===== src/rtl/mac_pkg.sv =====
// Shared types for the staged_mac front end: default widths, the
// {weight, activation} beat layout and the operand-feeder FSM states.
package mac_pkg;

    localparam int DATA_WIDTH_DEF = 32;
    localparam int LEN_BITS_DEF   = 16;
    localparam int ID_BITS_DEF    = 8;

    typedef struct packed {
        logic [DATA_WIDTH_DEF-1:0] weight;
        logic [DATA_WIDTH_DEF-1:0] activation;
    } mac_beat_t;

    typedef enum logic [1:0] {
        ST_IDLE = 2'd0,
        ST_BIAS = 2'd1,
        ST_PAIR = 2'd2
    } feeder_state_t;

endpackage


===== src/rtl/axis_skid_buffer.sv =====
// Two-entry registered skid buffer for an AXI-Stream payload.
// Upstream ready depends only on the occupancy register, never on downstream ready.
module axis_skid_buffer #(
    parameter int WIDTH = 8
) (
    input  logic             clk,
    input  logic             srst,
    input  logic [WIDTH-1:0] i_data,
    input  logic             i_valid,
    output logic             o_ready,
    output logic [WIDTH-1:0] o_data,
    output logic             o_valid,
    input  logic             i_ready
);

    logic [1:0]       r_count;
    logic [WIDTH-1:0] r_head;
    logic [WIDTH-1:0] r_tail;
    logic             w_push;
    logic             w_pop;

    assign o_ready = (r_count != 2'd2);
    assign o_valid = (r_count != 2'd0);
    assign o_data  = r_head;
    assign w_push  = i_valid & o_ready;
    assign w_pop   = o_valid & i_ready;

    always_ff @(posedge clk) begin
        if (srst) begin
            r_count <= 2'd0;
            r_head  <= '0;
            r_tail  <= '0;
        end else begin
            case ({w_push, w_pop})
                2'b10: begin
                    if (r_count == 2'd0) begin
                        r_head <= i_data;
                    end else begin
                        r_tail <= i_data;
                    end
                    r_count <= r_count + 2'd1;
                end
                2'b01: begin
                    // Promote the spare entry only if it actually holds a beat
                    if (r_count == 2'd2) begin
                        r_head <= r_tail;
                    end
                    r_count <= r_count - 2'd1;
                end
                2'b11: begin
                    // Only reachable with exactly one beat held: head drains, new beat replaces it
                    r_head <= i_data;
                end
                default: begin
                end
            endcase
        end
    end

endmodule


===== src/rtl/mac_operand_feeder.sv =====
// Joins weight and activation streams into framed {weight, activation} jobs
// for staged_mac, with an optional bias beat as the accumulator-init beat.
module mac_operand_feeder
    import mac_pkg::*;
#(
    parameter int DATA_WIDTH = DATA_WIDTH_DEF,
    parameter int LEN_BITS   = LEN_BITS_DEF,
    parameter int ID_BITS    = ID_BITS_DEF
) (
    input  logic                    ACLK,
    input  logic                    ARESET,
    input  logic                    CFG_VALID,
    output logic                    CFG_READY,
    input  logic [LEN_BITS-1:0]     CFG_LEN,
    input  logic [DATA_WIDTH-1:0]   CFG_BIAS,
    input  logic                    CFG_BIAS_EN,
    input  logic [ID_BITS-1:0]      CFG_ID,
    input  logic [DATA_WIDTH-1:0]   SW_AXIS_TDATA,
    input  logic                    SW_AXIS_TVALID,
    output logic                    SW_AXIS_TREADY,
    input  logic [DATA_WIDTH-1:0]   SA_AXIS_TDATA,
    input  logic                    SA_AXIS_TVALID,
    output logic                    SA_AXIS_TREADY,
    output logic [2*DATA_WIDTH-1:0] MO_AXIS_TDATA,
    output logic                    MO_AXIS_TVALID,
    input  logic                    MO_AXIS_TREADY,
    output logic                    MO_AXIS_TLAST,
    output logic                    MO_AXIS_TUSER,
    output logic [ID_BITS-1:0]      MO_AXIS_TID,
    output logic                    BUSY
);

    localparam int PW = 2*DATA_WIDTH + 2 + ID_BITS;

    feeder_state_t           r_state, w_state_next;
    logic [LEN_BITS-1:0]     r_remaining, w_remaining_next;
    logic                    r_first, w_first_next;
    logic [DATA_WIDTH-1:0]   r_bias;
    logic                    r_bias_en;
    logic [ID_BITS-1:0]      r_id;

    logic                    w_cfg_fire;
    logic                    w_join;
    logic                    w_skid_ready;
    logic                    w_push;
    logic [2*DATA_WIDTH-1:0] w_push_data;
    logic                    w_push_last;
    logic                    w_push_user;
    logic [DATA_WIDTH-1:0]   w_bias_word;
    logic [PW-1:0]           w_skid_out;

    // Gated by reset so nothing is consumed while ARESET is high
    assign CFG_READY      = (r_state == ST_IDLE) & ~ARESET;
    assign w_cfg_fire     = CFG_VALID & CFG_READY;
    assign w_join         = (r_state == ST_PAIR) & SW_AXIS_TVALID & SA_AXIS_TVALID
                          & w_skid_ready & ~ARESET;
    assign SW_AXIS_TREADY = w_join;
    assign SA_AXIS_TREADY = w_join;
    assign BUSY           = (r_state != ST_IDLE);
    assign w_bias_word    = r_bias_en ? r_bias : {DATA_WIDTH{1'b0}};

    always_comb begin
        w_state_next     = r_state;
        w_remaining_next = r_remaining;
        w_first_next     = r_first;
        w_push           = 1'b0;
        w_push_data      = '0;
        w_push_last      = 1'b0;
        w_push_user      = 1'b0;
        case (r_state)
            ST_IDLE: begin
                if (w_cfg_fire) begin
                    w_remaining_next = CFG_LEN;
                    w_first_next     = 1'b1;
                    // Zero-length jobs still emit one init beat so the MAC produces a result
                    w_state_next     = (CFG_BIAS_EN || (CFG_LEN == '0)) ? ST_BIAS : ST_PAIR;
                end
            end
            ST_BIAS: begin
                if (w_skid_ready) begin
                    w_push       = 1'b1;
                    w_push_data  = {{DATA_WIDTH{1'b0}}, w_bias_word};
                    w_push_user  = 1'b1;
                    w_push_last  = (r_remaining == '0);
                    w_first_next = 1'b0;
                    w_state_next = (r_remaining != '0) ? ST_PAIR : ST_IDLE;
                end
            end
            ST_PAIR: begin
                if (w_join) begin
                    w_push           = 1'b1;
                    w_push_data      = {SW_AXIS_TDATA, SA_AXIS_TDATA};
                    w_push_user      = r_first;
                    w_push_last      = (r_remaining == LEN_BITS'(1));
                    w_remaining_next = r_remaining - LEN_BITS'(1);
                    w_first_next     = 1'b0;
                    if (r_remaining == LEN_BITS'(1)) begin
                        w_state_next = ST_IDLE;
                    end
                end
            end
            default: begin
                w_state_next = ST_IDLE;
            end
        endcase
    end

    always_ff @(posedge ACLK) begin
        if (ARESET) begin
            r_state     <= ST_IDLE;
            r_remaining <= '0;
            r_first     <= 1'b0;
            r_bias      <= '0;
            r_bias_en   <= 1'b0;
            r_id        <= '0;
        end else begin
            r_state     <= w_state_next;
            r_remaining <= w_remaining_next;
            r_first     <= w_first_next;
            if (w_cfg_fire) begin
                r_bias    <= CFG_BIAS;
                r_bias_en <= CFG_BIAS_EN;
                r_id      <= CFG_ID;
            end
        end
    end

    axis_skid_buffer #(
        .WIDTH (PW)
    ) u_skid (
        .clk     (ACLK),
        .srst    (ARESET),
        .i_data  ({w_push_data, w_push_last, w_push_user, r_id}),
        .i_valid (w_push),
        .o_ready (w_skid_ready),
        .o_data  (w_skid_out),
        .o_valid (MO_AXIS_TVALID),
        .i_ready (MO_AXIS_TREADY)
    );

    assign MO_AXIS_TDATA = w_skid_out[PW-1 -: 2*DATA_WIDTH];
    assign MO_AXIS_TLAST = w_skid_out[ID_BITS+1];
    assign MO_AXIS_TUSER = w_skid_out[ID_BITS];
    assign MO_AXIS_TID   = w_skid_out[ID_BITS-1:0];

endmodule


===== config.mk =====
export PLATFORM = ihp-sg13g2
export DESIGN_NAME = mac_operand_feeder
export DESIGN_NICKNAME = d
export VERILOG_FILES = /design/src/rtl/mac_pkg.sv /design/src/rtl/axis_skid_buffer.sv /design/src/rtl/mac_operand_feeder.sv
export SDC_FILE = /design/constraint.sdc
export NUM_CORES = 1
export LEC_CHECK = 0
export BUFFER_PORTS_ARGS = -buffer_cell sg13g2_buf_4
export CORE_ASPECT_RATIO = 0.6
export CORE_MARGIN = 20
export CORE_UTILIZATION = 57
export CTS_BUF_LIST = sg13g2_buf_16
export CTS_CLUSTER_SIZE = 7
export DETAILED_ROUTE_END_ITERATION = 7
export PLACE_DENSITY = 0.85
export SLEW_MARGIN = 25
export SYNTH_ARGS = -nofsm -noshare
export SYNTH_HDL_FRONTEND = slang
export SYNTH_SLANG_ARGS = --single-unit
export TNS_END_PERCENT = 100

===== constraint.sdc =====
create_clock -name ACLK -period 2 [get_ports ACLK]
set_clock_uncertainty 0.05 [all_clocks]
set_input_delay 0.1 -clock ACLK [delete_from_list [all_inputs] [get_ports ACLK]]
set_output_delay 0.1 -clock ACLK [all_outputs]
set_load 0.02 [all_outputs]

**Word level (Yosys, flattened, before mapping)**

Index checks and enable logic that the tools add are counted.

- Flip-flop bits (word level): 210
- Input port bits: 127
- Output and inout bits: 79
- Logic and storage cells: 83

- Add/sub/neg operators: 3
- Equality and inequality tests: 14
- Muxes and demuxes: 30
- Bitwise gates (word level): 10
- Reduce and logical (&&, ||, !) cells: 17

Operators with widths:

| operator | number |
|---|---|
| $pmux W74 S3 | 1 |
| $mux W74 | 2 |
| $pmux W64 S2 | 1 |
| $mux W32 | 2 |
| $mux W64 | 1 |
| $logic_not A16 Y1 | 2 |
| $mux W16 | 2 |
| $pmux W16 S2 | 1 |
| $eq A16 B1 Y1 const B | 1 |
| $reduce_bool A16 Y1 | 1 |
| $sub A16 B1 Y16 const B | 1 |
| $mux W2 | 6 |
| $and A1 B1 Y1 | 8 |
| $eq A2 B2 Y1 const B | 4 |
| $mux W1 | 8 |
| $ne A2 B1 Y1 const B | 4 |
| $reduce_and A4 Y1 | 2 |
| $reduce_bool A2 Y1 | 4 |
| $ne A2 B2 Y1 const B | 3 |
| $pmux W1 S2 | 3 |
| $pmux W2 S3 | 1 |
| $reduce_and A3 Y1 | 2 |
| $reduce_bool A3 Y1 | 2 |
| $eq A2 B1 Y1 const B | 2 |
| 8 further kinds | 10 |

**Logic depth before layout (Yosys ltp)**

Gate-level depths: netlist of the first run.

- Depth after elaboration: 11
- Depth in mapped cells: 11
- Depth with buffers taken out: 6

**By module**

From an unflattened synthesis of the first run, not the netlist that was laid out.

- Cells, all modules: 1230
- Area total of the unflattened synthesis: 19880.8 µm²

By module, submodules not included:

| module | instances | cells an instance | area an instance (µm²) | seq. area each (µm²) |
|---|---|---|---|---|
| axis_skid_buffer | 1 | 762 | 13424.7 | 7348.3 |
| mac_operand_feeder | 1 | 468 | 6456.1 | 2939.3 |

**Least setup slack after synthesis of the first run**

Ideal clock, no wire load.

- Path type: register -> register
- Start point: register u_skid.r_count[1]
- End point: register u_skid.r_head[17], in the netlist u_skid.o_data[17]
- Setup time: 0.128 ns
- Arrival time: 1.238 ns
- Data required time: 1.822 ns
- Setup slack: 0.584 ns
- Cell stages (with the launch flop): 12
- Buffers on the path: 6
- Period minus slack after synthesis: 1.416 ns
- Path through: dfrbpq_1 > buf_8 > nor2b_2 > or4_1 > buf_4 > buf_8 > a221oi_1 > buf_2 > buf_16 > buf_16 > nor3_1 > nor3_2

- Longest elaborated chain between the ends: 9
- Elaborated cells between the ends (all ways): 23
- Classes of those cells: 7 x eq/ne; 8 x mux; 4 x bitwise; 4 x reduce/logical

RTL lines:

| element | line | text |
|---|---|---|
| start, declared | axis_skid_buffer.sv:16 | `logic [1:0] r_count;` |
| start signal, assigned | axis_skid_buffer.sv:41 | `r_count <= r_count + 2'd1;` |
| start signal, assigned | axis_skid_buffer.sv:48 | `r_count <= r_count - 2'd1;` |
| $ne A2 B2 Y1 | axis_skid_buffer.sv:22 | `assign o_ready = (r_count != 2'd2);` |
| $and A1 B1 Y1 (2 in a row) | mac_operand_feeder.sv:56 | `& w_skid_ready & ~ARESET;` |
| $mux W1 | mac_operand_feeder.sv:90 | `if (w_join) begin` |
| $pmux W1 S2 | mac_operand_feeder.sv:70 | `case (r_state)` |
| $and A1 B1 Y1 | axis_skid_buffer.sv:25 | `assign w_push = i_valid & o_ready;` |
| $eq A2 B1 Y1 / $eq A2 B2 Y1 (equally long branches) | axis_skid_buffer.sv:34 | `case ({w_push, w_pop})` |
| $ne A2 B1 Y1 (no line) / $reduce_bool A3 Y1 (equally long branches) | - |  |
| $reduce_and A3 Y1 (no line) | - |  |
| end signal, assigned | axis_skid_buffer.sv:37 | `r_head <= i_data;` |
| end signal, assigned | axis_skid_buffer.sv:46 | `r_head <= r_tail;` |
| end signal, assigned | axis_skid_buffer.sv:52 | `r_head <= i_data;` |
| end, declared | axis_skid_buffer.sv:17 | `logic [WIDTH-1:0] r_head;` |

Several ways; a longest one is shown, not always the timed one. The select of a mux whose other input is x is not followed.
A chain may end at the register's enable or synchronous reset.

**Worst setup path after layout of the first run**

- Start point: register u_skid.r_count[1]
- End point: register u_skid.r_tail[60]

- Longest elaborated chain between the ends: 8
- Elaborated cells between the ends (all ways): 15
- Classes of those cells: 2 x eq/ne; 5 x mux; 5 x bitwise; 3 x reduce/logical

RTL lines:

| element | line | text |
|---|---|---|
| $ne A2 B2 Y1 | axis_skid_buffer.sv:22 |  |
| $and A1 B1 Y1 (2 in a row) | mac_operand_feeder.sv:56 |  |
| $mux W1 | mac_operand_feeder.sv:90 |  |
| $pmux W1 S2 | mac_operand_feeder.sv:70 |  |
| $and A1 B1 Y1 | axis_skid_buffer.sv:25 |  |
| $eq A2 B2 Y1 | axis_skid_buffer.sv:34 |  |
| $reduce_and A2 Y1 (no line) | - |  |
| end signal, assigned | axis_skid_buffer.sv:39 | `r_tail <= i_data;` |
| end, declared | axis_skid_buffer.sv:18 | `logic [WIDTH-1:0] r_tail;` |

Several ways; a longest one is shown, not always the timed one.

==> flow_summary.toml, run 1 <==
[final_layout]
areaGrowthSynthToFinish_pct = 37.1
drive_above_1_share = 0.196
final_common_cell = "buf_4"
layout_common_cells = "213 x buf_4, 210 x dfrbpq_1, 210 x tiehi"
antenna_cells = 0
fill_cells = 1197
multi_input_comb_area_um2 = 8090
seq_area_um2 = 10300
final_cell_count_no_fill = 1782
nets = 1909

[floorplanning]
n_tap_cell = 0
die_x_um = 283
dieArea_um2 = 52600
io_pins = 206
coreArea_um2 = 34000
rows = 37
start_util = 0.595
die_h_um = 186

[cts]
cts.clk_slew.worst_paths_ns = 0.02
htree_levels = 3
cts_max_path_buffers = 3
cts_made_buffers = 39
cts.sinks = 210
clock_latency_ns = 0.25
tritoncts = "built"
cts-root-buf = "buf_16"

[placement]
portBuffers = 205
hpwl_um = 39700
gp_congestion = 0.529
placed_cells = 1667

[pwr]
ir_drop_mv = 6.95
p_leak_uw = 0.640
power_density_nw_per_um2 = 437

[routing]
vias = 11032
post-route-drc-count = 0
wl_metal4_um = 2900
drt_pass1_iterations = 5
wl_um = 53500
drt-vias-per-instance = 6.19
drtIter0Drc = 884
wl_per_cell_um = 30.0
postRouteAntennaNets = 0
wl_metal3_um = 23700
drt-metal2-wl_um = 26600

[synth]
synth-seq-area-share = 0.509
syn_area_um2 = 20200
synth_warnings = 1
synthCells = 1200
ys_ff_latch = 210
ys_types = 32
syn_area_per_cell_um2 = 16.9

[flow_run]
cap_viol_max_count = 0

[timing]
finalSetupViolations = 0
timing.final.crit_share = 0.927
drv_fanout = 0
fmax_mhz = 539
worst_pin_slew_ns = 0.445
slew_viol_final = 0
finalCriticalPeriod_ns = 1.85
rsz0062_at_grt = "no"
final-hold-violation-count = 0
relSlewSlack = 0.822
fin_setup_tns_ns = 0

[global_routing]
grt.total_usage = 0.132
grt_overflow = 0
antenna_found_initial = 0
grt_first_pass_wirelength_um = 80500
grt_max_degree = 9
grt_pass1_vias = 11083

[setup_path]
worstSetupPathType = "reg -> reg"
reg2reg_slack_ns = 0.15
end_kind = "flop"
regToRegEndpoint = "u_skid.r_tail[60]"
cp-start-kind = "flop"
r2r_cells = 9
cp_data_arrival_time_ns = 1.92
critPathMaxFanout = 8
regToRegStartpoint = "u_skid.r_count[1]"
cp.required_ns = 2.07

[hold_path]
min_from = "CFG_LEN[0]"
hold_path_end = "r_remaining[0]"
hold_depth = 3
hold_class = "in -> reg"

[run_status]
status = "finished clean"
-- worst max path at each step --
stage / startpoint / end / slack [ns] / cells after the start
2_1_floorplan: u_skid.r_count[1] / u_skid.o_data[17] / 0.58 / 11
4_1_cts: r_state[0] / u_skid.o_data[34] / 0.11 / 8
6_report: u_skid.r_count[1] / u_skid.r_tail[60] / 0.15 / 9
3_5_place_dp: r_state[0] / u_skid.o_data[34] / 0.16 / 8
3_3_place_gp: r_state[0] / u_skid.o_data[63] / 0.25 / 7
5_1_grt: u_skid.r_count[1] / u_skid.r_tail[60] / 0.02 / 9
-- worst max-delay path, stage by stage, from the launching register on --
cell	delay (ns)
dfrbpq_1	0.19
nor2b_2	0.15
or4_1	0.17
buf_4	0.15
inv_4	0.04
o21ai_1	0.37
buf_4	0.26
buf_1	0.15
a22oi_1	0.12
nor2_1	0.08
-- through the flow --
step	power [uW]	hold slack [ns]	util	instance area (um^2)	setup slack (ns)
floorplan	7090	0.146	-	21700	0.584
global placement	7620	0.213	0.726	24700	0.253
detailed placement	7660	0.212	0.726	24700	0.161
CTS	12000	0.00473	0.816	27700	0.111
global route	12400	0.0176	0.816	27700	0.0204
finish	12100	0.0373	0.816	27700	0.146
-- timing repair --
item,in CTS,in global routing
setup buffers,0,2
resized for setup,0,0
endpoints found under the setup margin,0,8
endpoints found under the hold margin,72,0
hold buffers,72,0
-- cell families (layout without fill, tap and decap cells) --
logic type / Yosys count / after routing / synth area share
buf+inv: 188 / 561 / 0.0910
other cells: 1 / 210 / 0.000359
flops: 210 / 210 / 0.509
xor+xnor: 1 / 1 / 0.000718
simple gates: 532 / 532 / 0.251
compound gates: 268 / 268 / 0.148
-- power by group --
part	switching (uW)	internal, uW	total (uW)
Clock	1360	2980	4340
Combinational	842	704	1550
Sequential	149	6080	6230
Total	2350	9760	12100
-- routing by layer --
| layer | vias up | share of wire | global-route usage |
|---|---|---|---|
| Metal4 | 17 | 0.054 | 0.00329 |
| Metal2 | 5100 | 0.50 | 0.328 |
| Metal1 | 5412 | - | - |
| Metal5 | - | 0.0061 | 0.00227 |
| Metal3 | 503 | 0.44 | 0.208 |
-- synth_stat cells, drive strengths merged --
master  instances  area [um^2]
a22oi          39          423
buf           133         1530
nor4            8         87.1
or2             4         36.3
inv            55          305
a21oi          37          347
o21ai          98          889
nand3          10         90.7
or4             1         14.5
tiehi           1         7.26
and2           43          390
nand2b          8         72.6
nor2          117          856
nor2b           5         49.0
xnor2           1         14.5
nand2          94          686
a21o           13          165
nand4          39          425
or3             2         25.4
a221oi         81         1180
nor3          201         2340
dfrbpq        210        10300
-- area by class of cell --
cell class | count | share of cell area
Clock buffer | 41 | 0.0671
Timing Repair Buffer | 465 | 0.204
Multi-Input combinational cell | 801 | 0.292
Sequential cell | 210 | 0.371
Tie cell | 210 | 0.0550
Inverter | 55 | 0.0110
-- flip-flops by register name, summed over array words and instances, names as in the netlist --
signal	count
u_skid.r_count	2
r_bias_en	1
r_state	2
r_first	1
r_id	8
r_bias	32
u_skid.o_data	74
r_remaining	16
u_skid.r_tail	74
No activity file was read; power rests on OpenSTA's default activity.
==> run 2, diff against run 1 <==
Settings changed: GPL_TIMING_DRIVEN from default to 0, HOLD_SLACK_MARGIN from default to 0.06.
==> run 2 against run 1 <==
- power grew 2.5%
- non-clock buffer count rose by 77
- sequential power about the same
- global-route usage grew 1.7 points
- highest routed layer unchanged
- clock power increased by 2%
==> flow_summary.toml, run 2 (synthesized netlist as in run 1, its figures left out) <==
[cts]
clock_latency_ns = 0.26
tritoncts = "built"
cts_max_path_buffers = 3
htree_levels = 3
cts-root-buf = "buf_16"
cts.sinks = 210
cts.clk_slew.worst_paths_ns = 0.02
cts_made_buffers = 39

[timing]
relSlewSlack = 0.845
timing.final.crit_share = 0.995
drv_fanout = 0
finalCriticalPeriod_ns = 1.99
fin_setup_tns_ns = 0
worst_pin_slew_ns = 0.388
finalSetupViolations = 0
final-hold-violation-count = 0
slew_viol_final = 0
fmax_mhz = 502

[global_routing]
grt_pass1_vias = 11894
grt_max_degree = 9
grt_first_pass_wirelength_um = 90100
grt.total_usage = 0.149
grt_overflow = 0
antenna_found_initial = 0

[final_layout]
multi_input_comb_area_um2 = 8110
antenna_cells = 0
drive_above_1_share = 0.246
seq_area_um2 = 10300
areaGrowthSynthToFinish_pct = 44.1
layout_common_cells = "236 x buf_4, 210 x dfrbpq_1, 210 x tiehi"
fill_cells = 1066
final_common_cell = "buf_4"
nets = 1986

[routing]
drtIter0Drc = 1022
vias = 12059
postRouteAntennaNets = 0
drt_pass1_iterations = 5
wl_um = 61700
post-route-drc-count = 0
drt-vias-per-instance = 6.49
wl_per_cell_um = 33.2

[pwr]
p_leak_uw = 0.592
p_total_uw = 12400
ir_drop_mv = 9.09
power_density_nw_per_um2 = 426

[setup_path]
critPathMaxFanout = 8
end_kind = "flop"
cp.required_ns = 2.08
cp_data_arrival_time_ns = 2.07
worstSetupPathType = "reg -> reg"
cp-start-kind = "flop"

[flow_run]
cap_viol_max_count = 0

[floorplanning]
start_util = 0.595
n_tap_cell = 0
die_x_um = 283
rows = 37
coreArea_um2 = 34000
io_pins = 206
dieArea_um2 = 52600
die_h_um = 186

[placement]
portBuffers = 204
hpwl_um = 43400
gp_congestion = 0.520

[run_status]
status = "finished clean"

[hold_path]
hold_class = "in -> reg"
[run 2: worst max-delay path, cell delays in order, from the launching register on]
cell,delay (ns)
dfrbpq_1,0.19
buf_8,0.08
buf_4,0.10
nor2b_2,0.13
or4_1,0.11
buf_4,0.10
buf_8,0.08
buf_4,0.12
a21oi_2,0.08
buf_2,0.11
buf_2,0.15
buf_2,0.12
buf_2,0.13
nor3_1,0.20
nor3_2,0.09
[run 2: what timing repair did]
action | CTS | global route
setup endpoints to repair | 126 | 117
resized for setup | 46 | 39
setup buffers | 1 | 5
endpoints found under the hold margin | 96 | 0
pin swaps | 6 | 10
hold buffers | 83 | 0
[run 2: final cells by class]
type / count / share of cell area
inverters: 55 / 0.0105
flip-flops and latches: 210 / 0.353
clock buffers: 41 / 0.0638
repair buffers: 410 / 0.189
plain buffers: 132 / 0.0529
multi-input cells: 801 / 0.279
tie cells: 210 / 0.0523
[run 2: worst paths after layout]
| check | start | to | slack (ns) | cells after the start |
|---|---|---|---|---|
| worst max-delay path | u_skid.r_count[1] | u_skid.o_data[67] | 0.009 | 14 |
| worst min-delay path | CFG_LEN[10] | r_remaining[10] | 0.1 | 3 |
| worst min register to register | r_id[6] | u_skid.r_tail[6] | 0.24 | 2 |
| worst max register to register | u_skid.r_count[1] | u_skid.o_data[67] | 0.009 | 14 |
[run 2: stage by stage]
step | std cells | utilization | worst slack, ns | hold WS (ns) | cell area [um^2]
floorplan | 1409 | - | 0.584 | 0.146 | 21700
global placement | 1613 | 0.727 | 0.364 | 0.210 | 24700
detailed placement | 1730 | 0.752 | -0.615 | 0.213 | 25500
CTS | 1854 | 0.851 | 0.0109 | 0.0690 | 28900
global route | 1859 | 0.858 | -0.0577 | 0.0644 | 29100
finish | 1859 | 0.858 | 0.00941 | 0.0957 | 29100
[run 2: metal layers]
layer	routed length, um	vias up	part of all wire	global-route usage
Metal4	4980	18	0.081	0.00986
Metal5	70	-	0.0011	0
Metal3	26900	727	0.44	0.235
Metal1	-	5567	-	-
Metal2	29700	5747	0.48	0.370
[run 2: report_power, final]
group | switching [uW] | internal [uW]
clock | 1440 | 2980
combinational | 946 | 833
sequential | 137 | 6070
==> run 3, diff against run 2 <==
Settings changed: REMOVE_ABC_BUFFERS from default to 1.
==> run 3 against run 2 <==
- clock-buffer cell count unchanged
- cell area decreased by 2.7%
- wire length decreased by 5.1%
- critical path type unchanged
- highest routed layer unchanged
- power decreased by 1.1%
==> flow_summary.toml, run 3 (synthesized netlist as in run 1, its figures left out) <==
[timing]
relSlewSlack = 0.857
whs_ns = 0.0902
rsz0062_at_grt = "yes"
drv_fanout = 0
final-hold-violation-count = 0
timing.final.crit_share = 0.971
slew_viol_final = 0
worst_pin_slew_ns = 0.359
fmax_mhz = 515
finalSetupViolations = 0
finalCriticalPeriod_ns = 1.94

[setup_path]
cp_data_arrival_time_ns = 2.02
critPathMaxFanout = 8
cp-start-kind = "flop"
end_kind = "flop"
cp.required_ns = 2.07
worstSetupPathType = "reg -> reg"

[pwr]
p_int_uw = 9830
p_clk_frac = 0.359
p_leak_uw = 0.622
seqPwrFrac = 0.505
power_switching_uw = 2450
combPwrFrac = 0.136
power_density_nw_per_um2 = 433
ir_drop_mv = 7.61
netSwitchingFraction = 0.200

[floorplanning]
dieArea_um2 = 52600
coreArea_um2 = 34000
n_tap_cell = 0
die_h_um = 186
start_util = 0.595
rows = 37
io_pins = 206
die_x_um = 283

[final_layout]
seq_area_um2 = 10300
nets = 1921
final_common_cell = "buf_4"
antenna_cells = 0
fill_cells = 1143
layout_common_cells = "238 x buf_4, 210 x tiehi, 208 x dfrbpq_1"
areaGrowthSynthToFinish_pct = 40.2
multi_input_comb_area_um2 = 8100
drive_above_1_share = 0.234
fin_util = 0.835

[cts]
cts_max_path_buffers = 3
tritoncts = "built"
cts-root-buf = "buf_16"
cts.sinks = 210
cts.clk_slew.worst_paths_ns = 0.02
cts_made_buffers = 39
htree_levels = 3
clock_latency_ns = 0.25

[hold_path]
hold_class = "in -> reg"

[global_routing]
grt.total_usage = 0.141
antenna_found_initial = 0
grt_first_pass_wirelength_um = 85800
grt_max_degree = 9
grt_overflow = 0
grt_pass1_vias = 11371

[placement]
gp_congestion = 0.541
portBuffers = 205
hpwl_um = 41300

[run_status]
status = "finished clean"

[flow_run]
cap_viol_max_count = 0

[routing]
post-route-drc-count = 0
postRouteAntennaNets = 0
drtIter0Drc = 1156
wl_per_cell_um = 32.6
wl_um = 58500
drt-vias-per-instance = 6.37
drt_pass1_iterations = 5
vias = 11436
-- run 3: worst paths after layout --
path,cells after the start,slack (ns),endpoint,start
worst max-delay path,15,0.06,u_skid.o_data[45],r_state[1]
worst min register to register,2,0.24,r_bias[6],r_bias[6]
worst min-delay path,5,0.09,u_skid.r_tail[29],SA_AXIS_TDATA[19]
worst max register to register,15,0.06,u_skid.o_data[45],r_state[1]
-- run 3: routing by layer --
| layer | routed length [um] | track usage |
|---|---|---|
| Metal4 | 4290 | 0.00910 |
| Metal2 | 28800 | 0.354 |
| Metal3 | 25300 | 0.217 |
| Metal5 | 167 | 0 |
-- run 3: area by class of cell --
type | instances | area share
multi-input combinational | 801 | 0.286
inverter | 55 | 0.0110
sequential | 210 | 0.363
timing repair buffer | 477 | 0.221
clock buffer | 41 | 0.0656
tie | 210 | 0.0538
-- run 3: worst max-delay path, stage by stage, from the launching register on --
cell	delay (ns)
dfrbpq_2	0.19
buf_8	0.08
nand2b_1	0.08
buf_2	0.11
or4_1	0.23
buf_8	0.11
buf_8	0.09
inv_8	0.05
buf_8	0.09
o21ai_1	0.07
buf_4	0.11
buf_8	0.10
buf_8	0.09
buf_8	0.09
a221oi_1	0.21
nor3_2	0.07
-- run 3: stage by stage --
step	cells	instance area [um^2]	power (uW)	worst slack [ns]	setup TNS (ns)
2_1_floorplan	1276	20200	6990	-2.45	-315.67
3_3_place_gp	1481	23200	7660	-5.28	-803.76
3_5_place_dp	1663	24500	7660	-1.54	-198.86
4_1_cts	1790	28100	12200	-0.00137	-0.00137
5_1_grt	1794	28300	12500	-0.00715	-0.0189
6_report	1794	28300	12300	0.0571	0
-- run 3: power groups by stage --
stage                     logic (uW)  clock network [uW]  registers (uW)
after floorplan                  694                   0            6300
after global placement          1420                   0            6240
after detailed placement        1430                   0            6230
after CTS                       1590                4370            6190
after global routing            1780                4540            6210
final                           1670                4410            6200
-- run 3: timing repair --
action                     in CTS  in global routing
hold buffers                   83                  0
pin swaps                       8                 15
setup buffers                   8                  4
hold endpoints to repair      102                  0
resized for setup              99                 55
setup endpoints to repair     173                119
